==> src/rtl/button_debouncer.sv <==
// Push-button conditioner: per-channel 2-flop synchroniser, stability-counter debounce,
// and optional registered press pulse (enabled by defining BUTTON_DEBOUNCER_PULSE_EN).
module button_debouncer #(
    parameter int NUM_BTNS        = 3,
    parameter int DEBOUNCE_CYCLES = 120000
) (
    input  logic                clk,
    input  logic                rst,
    input  logic [NUM_BTNS-1:0] btn_n,
    output logic [NUM_BTNS-1:0] btn_level,
    output logic [NUM_BTNS-1:0] btn_press
);

    localparam int               CNT_W    = $clog2(DEBOUNCE_CYCLES + 1);
    localparam logic [CNT_W-1:0] CNT_LAST = CNT_W'(DEBOUNCE_CYCLES - 1);

    // Count never runs past the acceptance point, even if the compare is bypassed.
    function automatic logic [CNT_W-1:0] cnt_inc(input logic [CNT_W-1:0] c);
        return (c >= CNT_LAST) ? CNT_LAST : c + CNT_W'(1);
    endfunction

    logic [NUM_BTNS-1:0] sync1_p0;
    logic [NUM_BTNS-1:0] sync2_p1;
    logic [NUM_BTNS-1:0] s_p1;
    logic [NUM_BTNS-1:0] accept_p1;

    // Stage 0/1: synchroniser, reset to the released (high) pin level
    always_ff @(posedge clk) begin
        if (rst) begin
            sync1_p0 <= '1;
            sync2_p1 <= '1;
        end else begin
            sync1_p0 <= btn_n;
            sync2_p1 <= sync1_p0;
        end
    end

    assign s_p1 = ~sync2_p1;

    // Stage 2: per-channel stability counter and accepted level
    for (genvar i = 0; i < NUM_BTNS; i++) begin : g_chan
        logic             stable_p2;
        logic [CNT_W-1:0] cnt_p2;

        assign accept_p1[i] = (s_p1[i] != stable_p2) && (cnt_p2 == CNT_LAST);
        assign btn_level[i] = stable_p2;

        always_ff @(posedge clk) begin
            if (rst) begin
                stable_p2 <= 1'b0;
                cnt_p2    <= '0;
            end else if (s_p1[i] == stable_p2) begin
                cnt_p2 <= '0;
            end else if (accept_p1[i]) begin
                stable_p2 <= s_p1[i];
                cnt_p2    <= '0;
            end else begin
                cnt_p2 <= cnt_inc(cnt_p2);
            end
        end
    end

`ifdef BUTTON_DEBOUNCER_PULSE_EN
    logic [NUM_BTNS-1:0] press_p2;

    // Pulse is registered on the same edge that raises the level, so both appear together.
    always_ff @(posedge clk) begin
        if (rst) begin
            press_p2 <= '0;
        end else begin
            press_p2 <= accept_p1 & s_p1;
        end
    end

    assign btn_press = press_p2;
`else
    assign btn_press = '0;
`endif

endmodule

==> config.mk <==
export PLATFORM = ihp-sg13g2
export DESIGN_NAME = button_debouncer
export DESIGN_NICKNAME = d
export VERILOG_FILES = /design/src/rtl/button_debouncer.sv
export SDC_FILE = /design/constraint.sdc
export NUM_CORES = 1
export LEC_CHECK = 0
export BUFFER_PORTS_ARGS = -buffer_cell sg13g2_buf_1
export CAP_MARGIN = 20
export CORE_UTILIZATION = 45
export CTS_CLUSTER_DIAMETER = 120
export DETAILED_ROUTE_END_ITERATION = 16
export PLACE_DENSITY_LB_ADDON = 0.05
export SLEW_MARGIN = 20
export SYNTH_ARGS = -nofsm -noshare
export SYNTH_HDL_FRONTEND = slang
export SYNTH_SLANG_ARGS = --single-unit
==> constraint.sdc <==
create_clock -name clk -period 1.5 [get_ports clk]
set_input_delay 0.075 -clock clk [delete_from_list [all_inputs] [get_ports clk]]
set_output_delay 0.075 -clock clk [all_outputs]
set_load 0.02 [all_outputs]
==> run metrics, run 1 <==
outcome=complete, but fails checks; failing checks=fanout limit; floorplan row count=28; number of max-fanout violations in the final report=1; wire length of the first global-routing pass=13.1 mm; total power consumption of the routed design=3.47 mW; final estimated routing congestion in global placement=0.468; Req. time, crit path=1.71 ns; number of antenna cells inserted=0; most repeated cell in the gate-level netlist after synthesis=sg13g2_dfrbpq_1; aggregate global routing overflow=0; fmax=0.755 GHz; top area cells in the synthesized netlist=sg13g2_dfrbpq_1 (53%), sg13g2_a21oi_1 (6.6%), sg13g2_xor2_1 (5.5%); clock sinks=60; clock insertion delay at the later pin of the skew report=0.33 ns; Seq. cell area=0.00294 sq mm; area growth from synthesis to layout=17.2%; cell depth of the worst hold path=3; Max Cap Viol=0; unrepaired setup endpoints after global routing=false; min cycle time layout=1.33 ns; area share of the largest cell type after synthesis=0.532; final setup fails=0; placed cell count=379; total CTS buffers=17; count of non-filler cells in the finished layout=404; global-route total usage across every layer=0.0535; Comb pwr share=0.014; kind of end point of the critical path=register; worst endpoint data arrival time=1.53 ns; cell depth of the worst flop-to-flop path=5; share of the cycle needed by the critical path after routing=0.883; drc violations=0; worst slew pin tran=0.315 ns; synthesized area per cell=17.7 sq um; critical setup path kind=reg2reg; Final Net Count=407; vias per std cell=5.48; Worst-path clk slew=0.03 ns; Final Hold Vio Count=0; detailed-route via count=2,212; buffers inserted during post-CTS setup optimization=0; relative max-transition margin=0.874; Clk network pwr share=0.363; power per standard cell area=536 mW/mm^2; largest voltage drop on the vdd net=0.00495 V; biggest fanout along the worst timing path=7; count of boundary I/O pins=11; Post-synth top cells=sg13g2_dfrbpq_1 (60), sg13g2_a21oi_1 (40), sg13g2_nor2_1 (30), sg13g2_nand2_1 (21), sg13g2_xor2_1 (21); antenna violation net count after detailed routing=0; largest net degree at the start of global routing=17; Hold Path Class=in2reg; post-synth top area cell=sg13g2_dfrbpq_1; post-detail-place hpwl=5.50 mm; total core area=0.0117 sq mm; effective utilization at floorplan=0.473; Clock Path Buffers=2; CTS H-Tree Depth=4; die extent in y=146 um; routed length per instance=18.6 um; summed negative setup slack over all endpoints=0 ns; Filler Cells Inserted=659; number of synthesized register bits=60; clock tree from TritonCTS=built; area occupied by multi-input gates=0.00245 sq mm; power share of the sequential group=0.623; share of the yosys chip area belonging to registers=0.532; switching power of the nets=0.487 mW; mapped cell area=0.00553 sq mm; Die ar.=0.0213 sq mm; total internal power=2.98 mW; number of global-route vias before repair=2,375; count of synthesis-stage warnings from yosys=1; number of tapcells=0; leakage power=348 nW; Total Routed Length=7.52 mm; first drt pass iteration count=4; startpoint type of the worst setup path=register; commonest register cell after synthesis=sg13g2_dfrbpq_1; Clk Tree Root Cell=sg13g2_buf_4; instance count of the mapped netlist=313; Switching Share=0.140; initial antenna violation count=0; Final Slew Violations=0; Worst Clk Skew=0.00194 ns; PortBufs=7; count of distinct cell types in the synthesized netlist=31; share of post-route cells with drive strength above 1=0.0644; die width=146 um; first-iteration detailed-routing DRC count=165; worst hold-check slack=0.264 ns
[routing by layer]
metal / wire length [um] / global-route usage / up-vias
Metal4: 110 / 0 / 0
Metal5: 0 / 0 / -
Metal1: - / - / 1247
Metal2: 4060 / 0.132 / 940
Metal3: 3350 / 0.0875 / 25
[path summary, 6_finish.rpt]
path | startpoint | to | slack (ns)
worst max-delay path | g_chan[1].cnt_p2[0]$_SDFF_PP0_ | g_chan[1].cnt_p2[3]$_SDFF_PP0_ | 0.17
worst min-delay path | btn_n[2] | sync1_p0[2]$_SDFF_PP1_ | 0.26
worst max register to register | g_chan[1].cnt_p2[0]$_SDFF_PP0_ | g_chan[1].cnt_p2[3]$_SDFF_PP0_ | 0.17
worst min register to register | sync1_p0[1]$_SDFF_PP1_ | sync2_p1[1]$_SDFF_PP1_ | 0.28
[state kept, by name (all words and copies together), names as in the netlist]
register / flops
g_chan.cnt_p2: 51
g_chan.stable_p2: 3
sync1_p0: 3
sync2_p1: 3
[power by group through the flow]
stage	Combinational, mW	Clock [mW]	Sequential (mW)
after floorplan	0.0332	0	2.18
after CTS	0.0451	1.29	2.16
after global routing	0.0553	1.37	2.16
after global placement	0.0385	0	2.18
after detailed placement	0.0388	0	2.18
final	0.0472	1.26	2.16
[repair_timing]
item | CTS | global route
endpoints found under the hold margin | 5 | 0
hold buffers | 4 | 0
resized for setup | 0 | 0
[final cells by class]
type	count	share of cell area
flip-flops and latches	60	0.454
multi-input cells	233	0.378
tie cells	63	0.0706
clock buffers	17	0.0605
repair buffers	20	0.0283
inverters	7	0.00588
clock inverters	4	0.00336
[placed cells by master, fill, tap and decap left out]
cell type / instances
sg13g2_dfrbpq_1: 60
sg13g2_tiehi: 60
sg13g2_a21oi_1: 40
sg13g2_nor2_1: 30
sg13g2_nand2_1: 21
sg13g2_xor2_1: 21
sg13g2_xnor2_1: 19
sg13g2_buf_8: 16
sg13g2_nand3_1: 15
sg13g2_buf_1: 15
sg13g2_nand4_1: 14
sg13g2_inv_1: 11
sg13g2_or2_1: 11
sg13g2_o21ai_1: 9
sg13g2_and3_1: 8
sg13g2_and4_1: 7
sg13g2_and2_1: 7
sg13g2_a21o_1: 7
sg13g2_dlygate4sd3_1: 4
sg13g2_nor2b_1: 3
sg13g2_nand2b_1: 3
sg13g2_nor4_2: 3
sg13g2_nor4_1: 3
sg13g2_nor3_1: 3
sg13g2_tielo: 3
sg13g2_nor2_2: 2
sg13g2_a221oi_1: 2
sg13g2_nand2b_2: 2
sg13g2_nand3b_1: 1
sg13g2_nor3_2: 1
sg13g2_mux2_1: 1
sg13g2_buf_4: 1
sg13g2_buf_2: 1
[critical path, stage by stage (launching register included)]
cell and delay (ns):
sg13g2_dfrbpq_1 0.23, sg13g2_and4_1 0.21, sg13g2_nand4_1 0.17, sg13g2_o21ai_1 0.31, sg13g2_buf_1 0.22, sg13g2_a21oi_1 0.06
[stage by stage]
stage / cell area (sq um) / setup slack [ns] / utilization
after floorplan: 5970 / 0.438 / -
after global placement: 6000 / 0.235 / 0.513
after detailed placement: 6000 / 0.170 / 0.513
after CTS: 6480 / 0.157 / 0.554
after global routing: 6480 / 0.0691 / 0.554
final: 6480 / 0.175 / 0.554
[cell families after synthesis]
group,count (synthesis),share of synthesized area
AND/OR/NAND/NOR,134,0.232
flip-flops,60,0.532
AO/OA/AOI/OAI,58,0.102
XOR/XNOR,40,0.105
buffers and inverters,18,0.0233
other,2,0.00263
multiplexers,1,0.00328
Note: power is estimated with default switching activity, not from simulation.
==> run 2: changes to the inputs <==
Settings changed: CORE_UTILIZATION 45 to 55, MAX_ROUTING_LAYER from default to Metal4.
==> run 2 against run 1 <==
The flow still finishes with violations (fanout limit). Core utilization rose by 11 points. Clock-buffer cell count did not move. Largest cell class unchanged. Flip-flop and latch count stayed put.
==> run metrics, run 2 (synthesis gave the netlist of run 1 again) <==
switching power of the nets=0.486 mW (about the same); antenna violation net count after detailed routing=0 (unchanged); wire length of the first global-routing pass=13.5 mm (+3.3%); kind of end point of the critical path=register; floorplan row count=26 (-7.1%); routed length per instance=19.0 um (+1.9%); Final Net Count=409 (+0.49%); most heavily used metal layer in global routing=Metal2; Clock Path Buffers=2 (unchanged); Total Routed Length=7.70 mm (+2.4%); Final Hold Vio Count=0 (unchanged); vias per std cell=5.69 (+4.0%); drc violations=0 (unchanged); post-cts repair resize count=0 (unchanged); number of global-route vias before repair=2,413 (+1.6%); Final Slew Violations=0 (unchanged); routing usage on Metal4=0 (unchanged); Max Cap Viol=0 (unchanged); total CTS buffers=17 (unchanged); largest register by flop count=g_chan.cnt_p2; share of the cycle needed by the critical path after routing=0.891 (+0.00762); clock insertion delay at the later pin of the skew report=0.32 ns (about the same); largest voltage drop on the vdd net=0.00505 V (+2.0%); Metal3 capacity usage during global routing=0.102 (+0.0141); post-route standard cell area excluding fillers=0.00649 sq mm (+0.20%); final setup fails=0 (unchanged); count of boundary I/O pins=11 (unchanged); global-route total usage across every layer=0.0906 (+0.0371); first drt pass iteration count=4 (unchanged); clock sinks=60 (unchanged); count of non-filler cells in the finished layout=406 (+0.50%); power share of the sequential group=0.624 (about the same); die extent in y=135 um (-7.3%); Req. time, crit path=1.70 ns (about the same); source of the critical timing path=g_chan[1].cnt_p2[14]$_SDFF_PP0_; share of post-route cells with drive strength above 1=0.0616 (-0.00278); failing checks=fanout limit; effective utilization at floorplan=0.563 (+0.0903); number of flip-flops under the largest register name=51 (unchanged); Clk Tree Root Cell=sg13g2_buf_4; number of antenna cells inserted=0 (unchanged); total core area=0.00981 sq mm (-16%); Filler Cells Inserted=475 (-28%); first-iteration detailed-routing DRC count=128 (-22%); top library cells by usage in the layout, fill and taps aside=sg13g2_dfrbpq_1 (60), sg13g2_tiehi (60), sg13g2_a21oi_1 (40), sg13g2_nor2_1 (30); fmax=0.748 GHz (-0.85%); biggest fanout along the worst timing path=6 (-1); unrepaired setup endpoints after global routing=false; worst-path cell chain=and3_1, nand4_1, o21ai_1, nand2b_1, nor2_1; PortBufs=7 (unchanged); aggregate global routing overflow=0 (unchanged); Worst-path clk slew=0.03 ns (about the same); worst endpoint data arrival time=1.54 ns (about the same); outcome=complete, but fails checks; post-detail-place hpwl=5.76 mm (+4.7%); final estimated routing congestion in global placement=0.589 (+26%); CTS H-Tree Depth=4 (unchanged); clock tree from TritonCTS=built; Die ar.=0.0183 sq mm (-14%); start of the worst register-to-register path=g_chan[1].cnt_p2[14]$_SDFF_PP0_; Metal2 Usage GRT=0.167 (+0.0350); relative max-transition margin=0.873 (-0.00141); Worst Clk Skew=0.00423 ns (+0.00229 ns); number of tapcells=0 (unchanged); die width=135 um (-7.3%); biggest cell delay along the critical path=0.33 ns (+0.02 ns); Switching Share=0.140 (about the same); buffers inserted during post-CTS setup optimization=0 (unchanged); leakage power=237 nW (-32%); total internal power=2.98 mW (about the same); power per standard cell area=535 mW/mm^2 (-0.24%); number of max-fanout violations in the final report=1 (unchanged); Post-CTS Hold Buffers=4 (unchanged); worst slew pin tran=0.319 ns (+0.00354 ns); largest net degree at the start of global routing=17 (unchanged); area growth from synthesis to layout=17.4%; critical setup path kind=reg2reg; min-delay src=btn_n[2]; min cycle time layout=1.34 ns (+0.0114 ns); initial antenna violation count=0 (unchanged); cell area reported after detailed placement=0.00601 sq mm (+0.21%); Hold Path Class=in2reg; slowest stage cell, crit path=sg13g2_o21ai_1; summed negative setup slack over all endpoints=0 ns (unchanged); Clk network pwr share=0.363 (about the same); placed cell count=381 (+0.53%); startpoint type of the worst setup path=register; Comb pwr share=0.014 (about the same); detailed-route via count=2,311 (+4.5%)
[run 2: changes by cell type in the layout (fill, tap and decap cells not counted), sizes merged]
cell | before | now
buf | 33 | 35
[run 2: path summary, 6_finish.rpt]
check / end / slack (ns) / depth (start not counted)
min: sync1_p0[2]$_SDFF_PP1_ / 0.27 / 3
max: g_chan[1].cnt_p2[8]$_SDFF_PP0_ / 0.16 / 5
max reg2reg: g_chan[1].cnt_p2[8]$_SDFF_PP0_ / 0.16 / 5
min reg2reg: sync2_p1[2]$_SDFF_PP1_ / 0.28 / 1
[run 2: power groups by stage]
stage	Clock, mW	Combinational (mW)	Sequential, mW
6_report	1.26	0.0477	2.16
5_1_grt	1.36	0.0557	2.16
4_1_cts	1.29	0.0456	2.16
3_5_place_dp	0	0.0394	2.18
3_3_place_gp	0	0.0393	2.18
2_1_floorplan	0	0.0332	2.18
[run 2: through the flow]
stage	utilization	hold WS, ns	worst slack (ns)	total power, mW
4_1_cts	0.661	0.260	0.181	3.50
5_1_grt	0.661	0.272	0.0528	3.58
2_1_floorplan	-	0.180	0.438	2.22
3_3_place_gp	0.613	0.239	0.180	2.22
3_5_place_dp	0.613	0.237	0.183	2.22
6_report	0.661	0.270	0.163	3.47
[run 2: routing by layer]
layer,vias to the layer above,wire (um)
Metal4,0,153
Metal2,1015,4270
Metal1,1255,-
Metal3,41,3280
Metal5,-,0
[run 2: area by class of cell]
class	count	area [sq um]	area share
sequential	60	2940	0.453
multi-input combinational	233	2450	0.377
tie	63	457	0.0705
clock buffer	17	392	0.0604
timing repair buffer	22	196	0.0302
inverter	7	38.1	0.00587
clock inverter	4	21.8	0.00335
[run 2: worst max-delay path, delay by kind of cell (launching register included)]
family | cells | cell delay, ns
AOI/OAI and AO/OA | 1 | 0.33
DFF | 1 | 0.22
and+or+nand+nor | 4 | 0.66
